`src/rtl/vc_dest_arbiter_pkg.sv`:
```
// Shared types and constants for the VC-to-destination weighted round-robin arbiter.
package vc_dest_arbiter_pkg;

    localparam int DATA_W_DEF   = 6;
    localparam int WEIGHT_W_DEF = 4;
    localparam int DEST_BIT_DEF = DATA_W_DEF - 2;

    typedef enum logic {
        TURN_VC0 = 1'b0,
        TURN_VC1 = 1'b1
    } turn_e;

    // Destination-select bit position for a given word width.
    function automatic int dest_bit(input int dw);
        return dw - 2;
    endfunction

endpackage

```
`src/rtl/vc_dest_arbiter_if.sv`:
```
// Handshake bundle between the arbiter (master) and the VC/destination FIFOs plus control (slave).
interface vc_dest_arbiter_if #(
    parameter int data_width   = 6,
    parameter int weight_width = 4
);
    logic                    enable;
    logic [weight_width-1:0] weight_vc0;
    logic [weight_width-1:0] weight_vc1;
    logic                    vc0_empty;
    logic                    vc1_empty;
    logic [data_width-1:0]   vc0_data;
    logic [data_width-1:0]   vc1_data;
    logic                    vc0_pop;
    logic                    vc1_pop;
    logic                    d0_almost_full;
    logic                    d1_almost_full;
    logic                    d0_push;
    logic                    d1_push;
    logic [data_width-1:0]   data_out;
    logic                    grant_vc;
    logic                    active;
    logic                    idle;

    modport master (
        input  enable, weight_vc0, weight_vc1,
        input  vc0_empty, vc1_empty, vc0_data, vc1_data,
        input  d0_almost_full, d1_almost_full,
        output vc0_pop, vc1_pop, d0_push, d1_push, data_out,
        output grant_vc, active, idle
    );

    modport slave (
        output enable, weight_vc0, weight_vc1,
        output vc0_empty, vc1_empty, vc0_data, vc1_data,
        output d0_almost_full, d1_almost_full,
        input  vc0_pop, vc1_pop, d0_push, d1_push, data_out,
        input  grant_vc, active, idle
    );
endinterface

```
`src/rtl/vc_dest_arbiter_wrr_credit_counter.sv`:
```
// Per-turn grant credit: counts grants in the current turn and tells the FSM when to flip turns.
module wrr_credit_counter #(
    parameter int weight_width = 4
) (
    input  logic                    clk,
    input  logic                    reset,
    input  logic [weight_width-1:0] i_w_own,
    input  logic [weight_width-1:0] i_w_other,
    input  logic                    i_own_pop,
    input  logic                    i_other_pop,
    output logic                    o_switch
);

    logic [weight_width-1:0] r_credit;
    logic [weight_width-1:0] w_credit_nxt;
    logic [weight_width-1:0] w_eff_own;
    logic [weight_width-1:0] w_eff_other;
    logic [weight_width:0]   w_credit_inc;
    logic                    w_turn_done;

    assign w_eff_own    = (i_w_own == '0)   ? weight_width'(1) : i_w_own;
    assign w_eff_other  = (i_w_other == '0) ? weight_width'(1) : i_w_other;
    assign w_credit_inc = {1'b0, r_credit} + (weight_width+1)'(1);
    // >= rather than == so a weight shrunk at re-latch can never strand the counter
    assign w_turn_done  = w_credit_inc >= {1'b0, w_eff_own};

    always_comb begin
        w_credit_nxt = r_credit;
        o_switch     = 1'b0;
        if (i_own_pop) begin
            if (w_turn_done) begin
                w_credit_nxt = '0;
                o_switch     = 1'b1;
            end else begin
                w_credit_nxt = w_credit_inc[weight_width-1:0];
            end
        end else if (i_other_pop) begin
            // A stolen grant counts as the first of the other VC's turn,
            // unless that single grant already exhausts its weight.
            if (w_eff_other == weight_width'(1)) begin
                w_credit_nxt = '0;
            end else begin
                w_credit_nxt = weight_width'(1);
                o_switch     = 1'b1;
            end
        end
    end

    always_ff @(posedge clk) begin
        if (reset) r_credit <= '0;
        else       r_credit <= w_credit_nxt;
    end

endmodule

```
`src/rtl/vc_dest_arbiter.sv`:
```
// Weighted round-robin scheduler moving words from VC0/VC1 FIFOs into D0/D1 destination FIFOs.
module vc_dest_arbiter
    import vc_dest_arbiter_pkg::*;
#(
    parameter int data_width   = DATA_W_DEF,
    parameter int weight_width = WEIGHT_W_DEF
) (
    input  logic clk,
    input  logic reset,
    vc_dest_arbiter_if.master bus
);

    localparam int DB = dest_bit(data_width);

    turn_e                   r_state;
    turn_e                   w_state_nxt;
    logic [weight_width-1:0] r_w0;
    logic [weight_width-1:0] r_w1;
    logic                    r_d0_push;
    logic                    r_d1_push;
    logic                    r_idle;
    logic [data_width-1:0]   r_data;

    logic                    w_elig0;
    logic                    w_elig1;
    logic                    w_own_elig;
    logic                    w_other_elig;
    logic                    w_own_pop;
    logic                    w_other_pop;
    logic                    w_pop0;
    logic                    w_pop1;
    logic                    w_pop;
    logic                    w_switch;
    logic [data_width-1:0]   w_pop_word;
    logic [weight_width-1:0] w_w_own;
    logic [weight_width-1:0] w_w_other;

    // Head-of-line: a blocked destination stalls the whole VC.
    assign w_elig0 = bus.enable & ~bus.vc0_empty &
                     ~(bus.vc0_data[DB] ? bus.d1_almost_full : bus.d0_almost_full);
    assign w_elig1 = bus.enable & ~bus.vc1_empty &
                     ~(bus.vc1_data[DB] ? bus.d1_almost_full : bus.d0_almost_full);

    assign w_own_elig   = (r_state == TURN_VC0) ? w_elig0 : w_elig1;
    assign w_other_elig = (r_state == TURN_VC0) ? w_elig1 : w_elig0;
    assign w_own_pop    = ~reset & w_own_elig;
    assign w_other_pop  = ~reset & ~w_own_elig & w_other_elig;

    assign w_pop0     = (r_state == TURN_VC0) ? w_own_pop : w_other_pop;
    assign w_pop1     = (r_state == TURN_VC0) ? w_other_pop : w_own_pop;
    assign w_pop      = w_pop0 | w_pop1;
    assign w_pop_word = w_pop0 ? bus.vc0_data : bus.vc1_data;

    assign w_w_own   = (r_state == TURN_VC0) ? r_w0 : r_w1;
    assign w_w_other = (r_state == TURN_VC0) ? r_w1 : r_w0;

    wrr_credit_counter #(.weight_width(weight_width)) u_credit (
        .clk        (clk),
        .reset      (reset),
        .i_w_own    (w_w_own),
        .i_w_other  (w_w_other),
        .i_own_pop  (w_own_pop),
        .i_other_pop(w_other_pop),
        .o_switch   (w_switch)
    );

    always_ff @(posedge clk) begin
        if (reset) r_state <= TURN_VC0;
        else       r_state <= w_state_nxt;
    end

    always_comb begin
        w_state_nxt = r_state;
        if (w_switch) w_state_nxt = (r_state == TURN_VC0) ? TURN_VC1 : TURN_VC0;
    end

    always_ff @(posedge clk) begin
        if (reset) begin
            r_d0_push <= 1'b0;
            r_d1_push <= 1'b0;
            r_data    <= '0;
            r_idle    <= 1'b0;
            r_w0      <= bus.weight_vc0;
            r_w1      <= bus.weight_vc1;
        end else begin
            r_d0_push <= w_pop & ~w_pop_word[DB];
            r_d1_push <= w_pop &  w_pop_word[DB];
            if (w_pop) r_data <= w_pop_word;
            r_idle <= bus.vc0_empty & bus.vc1_empty & ~w_pop & bus.enable;
            // Weights only move while quiescent so a burst keeps a stable schedule.
            if (r_idle) begin
                r_w0 <= bus.weight_vc0;
                r_w1 <= bus.weight_vc1;
            end
        end
    end

    assign bus.vc0_pop  = w_pop0;
    assign bus.vc1_pop  = w_pop1;
    assign bus.d0_push  = r_d0_push;
    assign bus.d1_push  = r_d1_push;
    assign bus.data_out = r_data;
    assign bus.grant_vc = (r_state == TURN_VC1);
    assign bus.active   = w_pop | r_d0_push | r_d1_push;
    assign bus.idle     = r_idle;

endmodule

```
`src/flat_wrapper.sv`:
```
// flat-port wrapper written by rule: the top's interface ports become plain ports
module vc_dest_arbiter_flat import vc_dest_arbiter_pkg::*;
#(
    parameter int data_width   = DATA_W_DEF,
    parameter int weight_width = WEIGHT_W_DEF
)
  (clk, reset, bus_enable, bus_weight_vc0, bus_weight_vc1, bus_vc0_empty, bus_vc1_empty, bus_vc0_data, bus_vc1_data, bus_d0_almost_full, bus_d1_almost_full, bus_vc0_pop, bus_vc1_pop, bus_d0_push, bus_d1_push, bus_data_out, bus_grant_vc, bus_active, bus_idle);
  vc_dest_arbiter_if #(.data_width(data_width), .weight_width(weight_width)) bus_i ();
  input  logic clk;
  input  logic reset;
  input wire logic [$bits(bus_i.enable)-1:0] bus_enable;
  input wire logic [$bits(bus_i.weight_vc0)-1:0] bus_weight_vc0;
  input wire logic [$bits(bus_i.weight_vc1)-1:0] bus_weight_vc1;
  input wire logic [$bits(bus_i.vc0_empty)-1:0] bus_vc0_empty;
  input wire logic [$bits(bus_i.vc1_empty)-1:0] bus_vc1_empty;
  input wire logic [$bits(bus_i.vc0_data)-1:0] bus_vc0_data;
  input wire logic [$bits(bus_i.vc1_data)-1:0] bus_vc1_data;
  input wire logic [$bits(bus_i.d0_almost_full)-1:0] bus_d0_almost_full;
  input wire logic [$bits(bus_i.d1_almost_full)-1:0] bus_d1_almost_full;
  output wire logic [$bits(bus_i.vc0_pop)-1:0] bus_vc0_pop;
  output wire logic [$bits(bus_i.vc1_pop)-1:0] bus_vc1_pop;
  output wire logic [$bits(bus_i.d0_push)-1:0] bus_d0_push;
  output wire logic [$bits(bus_i.d1_push)-1:0] bus_d1_push;
  output wire logic [$bits(bus_i.data_out)-1:0] bus_data_out;
  output wire logic [$bits(bus_i.grant_vc)-1:0] bus_grant_vc;
  output wire logic [$bits(bus_i.active)-1:0] bus_active;
  output wire logic [$bits(bus_i.idle)-1:0] bus_idle;
  assign bus_i.enable = bus_enable;
  assign bus_i.weight_vc0 = bus_weight_vc0;
  assign bus_i.weight_vc1 = bus_weight_vc1;
  assign bus_i.vc0_empty = bus_vc0_empty;
  assign bus_i.vc1_empty = bus_vc1_empty;
  assign bus_i.vc0_data = bus_vc0_data;
  assign bus_i.vc1_data = bus_vc1_data;
  assign bus_i.d0_almost_full = bus_d0_almost_full;
  assign bus_i.d1_almost_full = bus_d1_almost_full;
  assign bus_vc0_pop = bus_i.vc0_pop;
  assign bus_vc1_pop = bus_i.vc1_pop;
  assign bus_d0_push = bus_i.d0_push;
  assign bus_d1_push = bus_i.d1_push;
  assign bus_data_out = bus_i.data_out;
  assign bus_grant_vc = bus_i.grant_vc;
  assign bus_active = bus_i.active;
  assign bus_idle = bus_i.idle;
  vc_dest_arbiter #(.data_width(data_width), .weight_width(weight_width)) u_core (.clk(clk), .reset(reset), .bus(bus_i));
endmodule
```
`config.mk`:
```
export PLATFORM = asap7
export DESIGN_NAME = vc_dest_arbiter_flat
export DESIGN_NICKNAME = d
export VERILOG_FILES = /design/src/rtl/vc_dest_arbiter_pkg.sv /design/src/rtl/vc_dest_arbiter_if.sv /design/src/rtl/vc_dest_arbiter_wrr_credit_counter.sv /design/src/rtl/vc_dest_arbiter.sv /design/src/flat_wrapper.sv
export SDC_FILE = /design/constraint.sdc
export NUM_CORES = 1
export LEC_CHECK = 0
export BUFFER_PORTS_ARGS = -buffer_cell BUFx2_ASAP7_75t_R
export CORE_AREA = 1 1 7.8 8
export CORNER = BC
export CTS_BUF_LIST = BUFx16f_ASAP7_75t_R
export CTS_CLUSTER_DIAMETER = 20
export DETAILED_ROUTE_END_ITERATION = 12
export DIE_AREA = 0 0 8.8 9
export PLACE_DENSITY = 0.67
export RECOVER_POWER = 100
export SYNTH_ARGS = -nofsm -noshare
export SYNTH_HDL_FRONTEND = slang
export SYNTH_SLANG_ARGS = --single-unit
```
`constraint.sdc`:
```
# times in ps, capacitances in fF
create_clock -name clk -period 310 [get_ports clk]
set_clock_uncertainty 10 [all_clocks]
set_input_delay 46.5 -clock clk [delete_from_list [all_inputs] [get_ports clk]]
set_output_delay 46.5 -clock clk [all_outputs]
set_load 1 [all_outputs]
```
==> results of run 1 <==
## per-stage QoR
step	power, mW	worst slack, ps	hold slack (ps)	instances
3_3_place_gp	0.198	49.9	41.7	245
6_report	0.328	45.0	18.2	249
2_1_floorplan	0.182	53.4	36.0	159
4_1_cts	0.329	48.1	18.4	249
5_1_grt	0.336	35.6	18.6	249
3_5_place_dp	0.199	48.0	42.2	245
## registers in the layout (all words and copies together), names as in the netlist
signal and flops:
u_core.bus.data_out 6, u_core.r_w0 4, u_core.r_w1 4, u_core.u_credit.r_credit 4
u_core.bus.d0_push 1, u_core.bus.d1_push 1, u_core.bus.grant_vc 1, u_core.bus.idle 1
## area by class of cell
cell class	instances	area, µm²	share of cell area (%)
multi-input combinational	111	11.4	47.1
tap	50	1.46	6.03
clock buffer	3	0.962	3.98
timing repair buffer	40	2.92	12.1
clock inverter	1	0.0583	0.241
inverter	22	0.962	3.98
sequential	22	6.42	26.6
## logic make-up (layout without fill, tap and decap cells)
family / after synthesis / after routing
AND/OR/NAND/NOR: 59 / 59
buffers and inverters: 26 / 66
AO/OA/AOI/OAI: 49 / 49
adder cells (fa/ha/maj): 1 / 1
flip-flops: 22 / 22
XOR/XNOR: 2 / 2
## synthesized netlist by cell type, types with 3 or more instances
library cell and n:
NOR2x1 11, OR3x1 4, AND3x1 7, AND2x2 17, NAND2x1 10, DFFHQNx1 22, INVx1 21, OA21x2 7
OA211x2 8, AO32x1 3, AO21x1 22, AOI21x1 3
## cell usage in the layout, fill, tap and decap left out, drive strengths merged
| cell type | instances |
|---|---|
| AO21 | 23 |
| AOI21 | 3 |
| AND3 | 7 |
| AOI211 | 2 |
| FA | 1 |
| OR2 | 1 |
| DFFHQN | 22 |
| INV | 23 |
| BUF | 43 |
| AO32 | 3 |
| OAI21 | 1 |
| AND4 | 2 |
| AND2 | 19 |
| OR3 | 4 |
| XOR2 | 1 |
| NOR3 | 2 |
| OR4 | 1 |
| OA21 | 7 |
| OA211 | 8 |
| AOI22 | 2 |
| NAND2 | 10 |
| XNOR2 | 1 |
| NAND3 | 1 |
| NOR2 | 12 |
## power breakdown
part	switching, mW	total, mW	internal (mW)
Sequential	0.00715	0.125	0.118
Combinational	0.0332	0.0709	0.0378
Clock	0.0425	0.132	0.0895
Total	0.0828	0.328	0.245
## path summary, 6_finish.rpt
check / endpoint / startpoint / slack, ps
max: u_core.u_credit.r_credit[1] / u_core.bus.grant_vc / 45
min: u_core.bus.idle / bus_vc0_empty / 18
max reg2reg: u_core.u_credit.r_credit[1] / u_core.bus.grant_vc / 45
min reg2reg: u_core.r_w0[0] / u_core.r_w0[0] / 42
## routing by layer
layer / wire (µm) / global-route usage [%]
M2: 127 / 11.4
M3: 179 / 12.5
M4: 24 / 1.98
M5: 28 / 3.60
M6: 0 / 0
M7: 0 / 0
## critical path: cells and delay by family, from the launching register on
family	cells	cell delay, ps
AND/OR/NAND/NOR	3	66
flip-flops	1	46
adder cells (fa/ha/maj)	1	36
buffers and inverters	1	23
AO/OA/AOI/OAI	4	78
==> run summary, run 1 <==
The flow ran to the end, and the final reports show no timing, DRC or antenna violations. The number of violations reported at the end of detailed-routing iteration 0 is 20. Once detailed placement completed, the half-perimeter wirelength came to 294 µm. The critical path in this run is classified as reg2reg. After synthesis, flip-flops and latches occupy between 30 and 40% of the total area.

The total of hold buffers inserted after clock tree synthesis came out at 0. The cell count after synthesis is roughly 160. The number of inserted filler cells in the final layout is 252.

The total count of hold-check failures in the final report is 0. Setup violations remaining at the end of the flow were counted as 0. The post-route fraction of the period consumed by the critical path is 85.5%. The remaining global-route overflow came out at 0. The post-synthesis compound-gate area fraction is a little over a quarter. The net count after synthesis came out at 187. The worst setup path is launched from a register.

The net count of the finished layout came out at 228. The fraction of final layout cells with drive strength greater than 1 is 42.2%. The worst slew margin relative to its limit is between 60% and 70%. The xor and xnor area share after synthesis came out at 1.67%.

The number of detailed-route iterations in the first pass came out at 2. The final cell area excluding filler cells is about 24 µm². The vertical die dimension came out at 9 µm. The number of buffers created by CTS is 3. The area of the mapped netlist came out at 19.2 µm².

The min-delay analysis places its worst path in the category in2reg. The proportion of synthesized flip-flops having asynchronous set or reset came out at 0%. The area share of and/or/nand/nor cells after synthesis is 30.0%.

The average cell area after synthesis is 0.121 µm². The tree is rooted in a BUFx16f. The die covers ~80 µm². Entering global routing, the biggest net connects 17 pins. The dominant combinational cell family by area after synthesis is simple AND/OR/NAND/NOR gates. In this run the horizontal extent of the chip is between 8 and 9 µm.

The post-layout utilization of the core came out at between 50% and 60%. The actual transition at the worst max-transition pin is 98.9 ps. The number of setup buffers added after CTS is 0. The peak per-stage delay on the critical path came out at about 46 ps. The number of diodes added for antenna fixing came out at 0.

The number of sinks handled by clock tree synthesis came out at 22. The routability-driven placement congestion ratio came out at 0.503. The portion of synthesized cell area occupied by the leading cell type is 33.5%.

The total area inside the core boundary comes to 45.6 µm². The count of max-cap constraint violations came out at 0. The cell accounting for the most synthesized area is DFFHQNx1. The starting density of the core came out at a little over two fifths. The via count is approximately 1,500. For this run, the number of Yosys warnings is 1. The global-route wire length before repair came out at 612 µm. The most used flip-flop cell after synthesis is DFFHQNx1. By area the synthesized netlist is led by DFFHQNx1, AO21x1, AND2x2, NOR2x1, OA211x2. Global routing used roughly 6.0% of the available tracks. The synthesis-to-finish area growth is 26.0%. The total number of H-tree levels is 1. The worst-case IR drop observed on VDD is 3.57 mV. The clock insertion delay at the later pin of the skew report came out at 29 ps. Dividing the detail-routed wire length by the instance count gives between 1 and 1.5 µm. The signal arrival time at the worst endpoint is 279 ps. The critical path data required time is 324 ps.

The adder and majority gate portion of the synthesized area came out at 1.06%. The total of cells resized after clock tree synthesis came out at 0. The number of cell rows is 25. The number of remaining DRC errors came out at 0. The count of buffers from port buffering is 39.

STA classifies the critical path endpoint as a register. In this run, synthesis produced a sequential element count of 22. The power density normalized to cell area is roughly 14,000 nW/µm².

40 I/O pins were placed. The achievable frequency is 3.77 GHz. The static leakage is 15.0 nW. The maximum buffer depth of the clock tree came out at 2. The via count of the first global-routing pass came to 1,495. The post-detailed-routing wire length is ~360 µm. The shortest period the worst path allows came out at 265 ps. Once placement finished, the instance area stood at 23.2 µm². Setup repair after global routing left no endpoint under its margin.

Clock-pin slew was measured on the worst setup and hold paths at 10 ps. The cell depth of the worst flop-to-flop path came out at 9. Summed over all failing endpoints, the final setup total negative slack is 0 ps. The largest individual stage delay along the critical path comes from the cell DFFHQNx1. The signal on the critical path passes through INVx1 > AO21x1 > FAx1 > AOI21x1 > OAI21x1 > OR4x1 > AND4x1 > AO32x1 > AND2x4. The number of nets still failing antenna checks after routing is 0.

The routed via count divided by cell count came out at between 5 and 6. TritonCTS built the clock tree. Along the worst path, the maximum fanout reaches 7. The count of different cell masters after synthesis came out at 32.

The final-report max-slew violation count came out at 0. The number of instances on the worst hold path is 2.
Power figures use the tool's default switching activity.
==> run 2: changes to the inputs <==
Clock period 310 ps to 255 ps, I/O delays scaled along.
==> run summary, run 2 (synthesis gave the netlist of run 1 again) <==
The type of the worst min-delay path is in2reg (unchanged). The signal arrival time at the worst endpoint came out at 263 ps (was 279 ps). The largest fanout on the critical path is 4 (was 7). The routed via count divided by cell count is 5.83 (was 5.92). The kind of start point of the critical path is a register (unchanged). The global-route wire length before repair came to 629 µm (was 612 µm). The kind of end point of the critical path is a register (unchanged). The most numerous cell type found on the critical path is AND2x4.

The category of the most critical setup path is reg2reg (unchanged). The peak per-stage delay on the critical path came out at 46 ps (about the same). The kind of cell adding the most delay to the critical path is simple AND/OR/NAND/NOR gates (was compound AO/OA/AOI/OAI gates). The buffer and inverter count on the worst path came out at 0 (was 1). The achievable frequency is 4.02 GHz (was 3.77 GHz). Unrepaired setup endpoints after global routing: yes (was no). The total count of hold-check failures in the final report was 0 (unchanged). The maximum buffer depth of the clock tree is 2 (unchanged). The area inside the core boundary came out at 45.6 µm² (unchanged). The CTS tree is done (unchanged).

The part of the power in combinational logic is 22.4% (was 21.7%). The clock tree root buffer cell is BUFx16f (unchanged). The count of max-cap constraint violations is 0 (unchanged). The post-route fraction of the period consumed by the critical path came out at 97.5% (was 85.5%). The I/O pin count came out at 40 (unchanged).

The number of flip-flops under the largest register name is 6 (unchanged). The post-layout utilization of the core is 54.3% (was 53.0%). The remaining global-route overflow is 0 (unchanged).

The number of inserted filler cells in the final layout came out at 242 (was 252). The sequential share of power came out at 37.8% (was 38.1%). The count of buffers from port buffering is 39 (unchanged). The power density normalized to cell area came to 16,200 nW/µm² (was 13,600 nW/µm²).

The post-detailed-routing wire length is 365 µm (was 359 µm). The final-report max-slew violation count came out at 0 (unchanged). The full die area is 79.2 µm² (unchanged). CP Cell Sequence: AND2x4 > AO21x1 > FAx1 > AOI21x1 > OAI21x1 > OR4x1 > AND4x2 > AO32x1 > AND2x4 (was INVx1 > AO21x1 > FAx1 > AOI21x1 > OAI21x1 > OR4x1 > AND4x1 > AO32x1 > AND2x4). The vertical die dimension is 9 µm (unchanged). The total global routing track utilization is 6.19% (was 6.01%).

The worst-case vdd ir drop came to 4.56 mV (was 3.57 mV). The synthesis-to-finish area growth is 29.1% (was 26.0%). The shortest period the worst path allows is 249 ps (was 265 ps).

The via count of the first global-routing pass is 1,547 (was 1,495). The number of buffers created by CTS came out at 3 (unchanged). The overall power after layout came out at 402 µW (was 328 µW). The number of diodes added for antenna fixing came out at 0 (unchanged). The via count came to 1,486 (was 1,474). The fraction of final layout cells with drive strength greater than 1 is 44.9% (was 42.2%). The total of hold buffers inserted after clock tree synthesis is 0 (unchanged). The number of failing setup endpoints in the final timing report came out at 0 (unchanged). The clock insertion delay at the later pin of the skew report was 28 ps (was 29 ps). The total of cells resized after clock tree synthesis came out at 0 (unchanged). The most frequent standard cell in the layout excluding fill and tap cells is BUFx2 (unchanged). The number of setup buffers added after CTS is 0 (unchanged). The switching power of the nets came out at 101 µW (was 82.8 µW). The placed wire-length estimate is 309 µm (was 294 µm).

The number of cells after detailed placement is 251 (was 245). The routability-driven placement congestion ratio came out at 0.479 (was 0.503). The worst slew margin relative to its limit is 82.7% (was 69.1%). The static leakage is 15.7 nW (was 15.0 nW). The net switching fraction of the power came out at 25.1% (was 25.3%). The number of detailed-route iterations in the first pass came out at 2 (unchanged).

The actual transition at the worst max-transition pin came out at 55.4 ps (was 98.9 ps). The starting density of the core is 42.1% (unchanged). The total number of H-tree levels is 1 (unchanged). The worst hold margin came out at 10.7 ps (was 18.2 ps). The number of cell rows was 25 (unchanged).

The average wire per standard cell came out at 1.43 µm (was 1.44 µm). The net count of the finished layout is 234 (was 228). The number of remaining DRC errors is 0 (unchanged).

The final cell count without fillers came to 255 (was 249). The horizontal die dimension is 8.80 µm (unchanged). The relative contribution of the clock network to total power came out at 39.7% (was 40.3%). Highest-count cells in the layout ignoring fill and taps: BUFx2, AO21x1, DFFHQNx1 (was BUFx2, INVx1, AO21x1, DFFHQNx1, AND2x2). The critical path data required time is 269 ps (was 324 ps). The largest net degree at the start of global routing is 16 (was 17). The number of sinks handled by clock tree synthesis came out at 22 (unchanged). The number of nets still failing antenna checks after routing was 0 (unchanged). The cell type of the slowest stage on the worst timing path is DFFHQNx1 (unchanged). The internal power is 301 µW (was 245 µW). The clock-pin slew on the worst setup and hold paths came to 9 ps (was 10 ps). Outcome: finished clean (unchanged). The number of violations reported at the end of detailed-routing iteration 0 came out at 32 (was 20).
[run 2: changes by cell type in the layout (fill, tap and decap cells not counted)]
cell	delta
AND4x1	-1
INVx2	+1
AND2x4	+1
BUFx2	+1
AND4x2	+1
INVx1	-1
BUFx3	+5
AND2x2	-1
[run 2: path summary, 6_finish.rpt]
kind,startpoint,to,slack (ps),cells past startpoint
hold / removal,bus_vc0_empty,u_core.bus.idle,11,2
setup / recovery,u_core.bus.grant_vc,u_core.u_credit.r_credit[1],6,9
setup reg to reg,u_core.bus.grant_vc,u_core.u_credit.r_credit[1],6,9
hold reg to reg,u_core.r_w0[0],u_core.r_w0[0],42,2
[run 2: area by class of cell]
| cell class | count | area [µm²] | share of cell area, % |
|---|---|---|---|
| Clock buffer | 3 | 0.962 | 3.89 |
| Sequential cell | 22 | 6.42 | 25.9 |
| Inverter | 22 | 0.977 | 3.95 |
| Clock inverter | 1 | 0.0583 | 0.236 |
| Multi-Input combinational cell | 111 | 11.5 | 46.3 |
| Tap cell | 50 | 1.46 | 5.89 |
| Timing Repair Buffer | 46 | 3.43 | 13.8 |
[run 2: per-layer routing]
layer	up-vias	wire (µm)	track usage (%)
M1	626	-	-
M2	768	133	11.8
M3	62	183	13.3
M4	30	23	1.93
M5	0	24	3.09
M6	0	0	0
M7	-	0	0
[run 2: power groups by stage]
stage,Combinational (mW),Sequential (mW),Clock [mW]
floorplan,0.0684,0.154,0
global placement,0.0895,0.155,0
finish,0.0902,0.152,0.160
detailed placement,0.0909,0.155,0
CTS,0.0911,0.152,0.161
global route,0.0946,0.152,0.164
[run 2: stage by stage]
step / instance area, µm² / worst slack, ps / TNS, ps
after global routing: 24.8 / -4.53 / -4.53
final: 24.8 / 6.36 / 0
after global placement: 23.8 / 8.88 / 0
after floorplan: 19.2 / -0.353 / -0.353
after detailed placement: 23.8 / 5.90 / 0
after CTS: 24.8 / 5.20 / 0
==> run 3: changes to the inputs <==
Settings changed: ABC_AREA set to 1, BUFFER_PORTS_ARGS -buffer_cell BUFx2_ASAP7_75t_R to not set, CORE_AREA 1 1 7.8 8 to 1 1 7.9 8.1, DIE_AREA 0 0 8.8 9 to 0 0 8.9 9.1, DONT_BUFFER_PORTS set to 1, PLACE_DENSITY 0.67 to 0.61.
==> run summary, run 3 <==
The fraction of final layout cells with drive strength greater than 1 came out at 23.1% (was 44.9%). The clock tree root buffer cell was BUFx16f (unchanged). The full die area is 81.0 µm² (was 79.2 µm²). The remaining global-route overflow came out at 0 (unchanged). The dominant combinational cell family by area after synthesis is simple AND/OR/NAND/NOR gates (unchanged). Highest-count cells in the layout ignoring fill and taps: DFFHQNx1, INVx1, NOR2x1 (was BUFx2, AO21x1, DFFHQNx1). The power density normalized to cell area was 17,400 nW/µm² (was 16,200 nW/µm²). The largest fanout on the critical path is 5 (was 4). The actual transition at the worst max-transition pin came to 99.9 ps (was 55.4 ps). The via count is 1,227 (was 1,486). The number of cell rows came out at 26 (was 25). The total global routing track utilization is 5.14% (was 6.19%). The via count of the first global-routing pass came out at 1,268 (was 1,547).

The I/O pin count came out at 40 (unchanged). The clock-pin slew on the worst setup and hold paths was 9 ps (about the same). Outcome: finished clean (unchanged). The net count after synthesis is 183 (was 187). The shortest period the worst path allows is 239 ps (was 249 ps). The kind of end point of the critical path is a register (unchanged).

The final cell count without fillers was 212 (was 255). The number of warnings printed during yosys synthesis came to 1 (unchanged). The flop and latch count out of synthesis came out at 22 (unchanged). The cell depth of the worst flop-to-flop path came to 12 (was 9).

The adder and majority gate portion of the synthesized area is 1.04% (was 1.06%). The starting density of the core is 40.7% (was 42.1%). The total count of hold-check failures in the final report came out at 0 (unchanged).

The number of buffers created by CTS is 3 (unchanged). The number of cells after detailed placement came to 207 (was 251). The number of remaining DRC errors is 0 (unchanged). The count of max-cap constraint violations came out at 0 (unchanged).

The routed via count divided by cell count came out at 5.79 (was 5.83). The post-detailed-routing wire length came out at 313 µm (was 365 µm). The startpoint of the worst register-to-register path is u_core.u_credit.r_credit[1] (was u_core.bus.grant_vc). The maximum buffer depth of the clock tree came to 2 (unchanged).

The most instantiated flip-flop cell in the synthesis netlist was DFFHQNx1 (unchanged). The most frequent standard cell in the layout excluding fill and tap cells is DFFHQNx1 (was BUFx2). The number of flip-flops under the largest register name is 6 (unchanged). The area share of and/or/nand/nor cells after synthesis is 33.0% (was 30.0%). The routability-driven placement congestion ratio was 0.510 (was 0.479).

The average wire per standard cell is 1.48 µm (was 1.43 µm). The critical path data required time came out at 264 ps (was 269 ps). The CTS tree is done (unchanged). The post-synthesis compound-gate area fraction is 21.6% (was 26.8%). The worst slew margin relative to its limit is 68.8% (was 82.7%). Unrepaired setup endpoints after global routing: no (was yes).

The number of diodes added for antenna fixing is 0 (unchanged). The number of detailed-route iterations in the first pass is 3 (was 2). The type of the worst min-delay path was in2reg (unchanged). The clock insertion delay at the later pin of the skew report is 29 ps (was 28 ps). The number of sinks handled by clock tree synthesis came to 22 (unchanged).

The minimum setup slack among reg-to-reg paths is 16 ps (was 6 ps). The xor and xnor area share after synthesis is 2.53% (was 1.67%). The layer carrying the most global-route usage is M3 (unchanged).

The achievable frequency came out at 4.18 GHz (was 4.02 GHz). The global-route wire length before repair came out at 521 µm (was 629 µm). The global-route track usage on M4 came to 2.47% (was 1.93%). The placed wire-length estimate came out at 269 µm (was 309 µm).

The average cell area after synthesis came out at 0.126 µm² (was 0.121 µm²). The net count of the finished layout came to 190 (was 234). The category of the most critical setup path is reg2reg (unchanged). The largest net degree at the start of global routing came out at 17 (was 16).

The horizontal die dimension came out at 8.90 µm (was 8.80 µm). The proportion of synthesized flip-flops having asynchronous set or reset is 0% (unchanged). The number of failing setup endpoints in the final timing report is 0 (unchanged). The portion of synthesized cell area occupied by the leading cell type is 32.7% (was 33.5%). The sequential fraction of the synthesis area came out at 32.7% (was 33.5%).

The cell accounting for the most synthesized area was DFFHQNx1 (unchanged). The kind of start point of the critical path is a register (unchanged). The static leakage is 13.4 nW (was 15.7 nW). The number of instances on the worst hold path came to 1 (was 2). The count of buffers from port buffering came out at 0 (was 39). The capture endpoint of the worst hold path is u_core.r_w1[2] (was u_core.bus.idle). The vertical die dimension was 9.10 µm (was 9 µm). The reg-to-reg critical path endpoint was u_core.bus.grant_vc (was u_core.u_credit.r_credit[1]). The worst-case vdd ir drop came out at 3.89 mV (was 4.56 mV). The area of the mapped netlist is 19.6 µm² (was 19.2 µm²). Most instantiated cells after synthesis: DFFHQNx1, INVx1, NOR2x1, AO21x1, NAND2x1 (was AO21x1, DFFHQNx1, INVx1, AND2x2, NOR2x1).

The post-route fraction of the period consumed by the critical path came out at 93.8% (was 97.5%). The number of violations reported at the end of detailed-routing iteration 0 came to 18 (was 32). The number of setup buffers added after CTS came to 0 (unchanged). Top cells by area, synth: DFFHQNx1, NOR2x1, AO21x1, NAND2x2, NAND2x1 (was DFFHQNx1, AO21x1, AND2x2, NOR2x1, OA211x2). The total number of H-tree levels is 1 (unchanged). The count of different cell masters after synthesis came out at 30 (was 32). The cell count after synthesis came out at 155 (was 159). The signal arrival time at the worst endpoint is 248 ps (was 263 ps). The M2 track demand over resource in global routing is 9.69% (was 11.8%). The number of nets still failing antenna checks after routing is 0 (unchanged).

The synthesis-to-finish area growth came out at 11.2% (was 29.1%). The most used standard cell by instance count after synthesis is DFFHQNx1. The final-layout setup total negative slack is 0 ps (unchanged). The M3 global-route usage came out at 10.4% (was 13.3%). The final-report max-slew violation count is 0 (unchanged). The area inside the core boundary is 48.1 µm² (was 45.6 µm²). The beginning of the worst hold path is bus_weight_vc1[2] (was bus_vc0_empty).
run 3: cell count changes after synthesis, sizes merged, moves of 6 or more:
cell | before | now
NAND2 | 10 | 21
NOR2 | 12 | 21
OA21 | 7 | 1
OA211 | 8 | 0
AND2 | 19 | 4
AO21 | 23 | 17
OAI21 | 1 | 7
run 3: cells by family (layout without fill, tap and decap cells):
family / after synthesis / count (layout)
compound gates: 40 / 40
xor+xnor: 3 / 3
fa+ha+maj: 1 / 1
buf+inv: 29 / 34
flops: 22 / 22
simple gates: 60 / 60
run 3: worst max-delay path: stages (launching register included):
cell,delay [ps]
DFFHQNx1,51
NOR2x2,13
NAND2x2,15
INVx1,13
FAx1,32
INVx1,12
OAI21x1,10
NOR2x1,13
NAND2x1,9
OAI21x1,13
AOI21x1,11
AND2x2,19
NOR2x2,7
run 3: worst max-delay path by stage:
stage / start / endpoint / slack, ps / cells after the start
global placement: u_core.u_credit.r_credit[1] / u_core.bus.grant_vc / 17 / 12
global route: u_core.u_credit.r_credit[1] / u_core.bus.grant_vc / 5 / 12
CTS: u_core.u_credit.r_credit[1] / u_core.bus.grant_vc / 14 / 12
floorplan: u_core.u_credit.r_credit[0] / u_core.bus.grant_vc / 21 / 13
detailed placement: u_core.u_credit.r_credit[1] / u_core.bus.grant_vc / 12 / 12
finish: u_core.u_credit.r_credit[1] / u_core.bus.grant_vc / 16 / 12
run 3: routing by layer:
layer	vias to the layer above	wire length (µm)
M4	31	28
M6	0	0
M5	0	33
M3	68	141
M7	-	0
M2	623	109
M1	505	-
run 3: final cells by class:
| cell class | count | area (µm²) |
|---|---|---|
| flip-flops and latches | 22 | 6.42 |
| clock buffers | 3 | 0.962 |
| well taps | 52 | 1.52 |
| fillers | 241 | 26.4 |
| repair buffers | 5 | 0.379 |
| multi-input cells | 104 | 11.2 |
| inverters | 26 | 1.31 |
run 3: through the flow:
stage	setup WS, ps	power [mW]	hold slack (ps)	cell area, µm²	utilization [%]
4_1_cts	14.5	0.384	1.24	22.0	45.7
2_1_floorplan	21.1	0.225	28.4	19.6	-
6_report	15.9	0.380	1.04	21.8	45.2
5_1_grt	4.56	0.389	1.23	21.8	45.2
3_5_place_dp	11.5	0.229	28.9	20.9	43.4
3_3_place_gp	17.4	0.228	29.0	20.9	43.4
run 3: report_power, final:
| group | internal [mW] | total (mW) | switching (mW) |
|---|---|---|---|
| combinational | 0.0304 | 0.0737 | 0.0434 |
| clock | 0.107 | 0.155 | 0.0479 |
| sequential | 0.143 | 0.151 | 0.00801 |
| total | 0.281 | 0.380 | 0.0993 |
run 3: repair_timing:
| action | in CTS | in global routing |
|---|---|---|
| hold buffers | 2 | 0 |
| resized for setup | 0 | 0 |
| endpoints found under the hold margin | 1 | 0 |
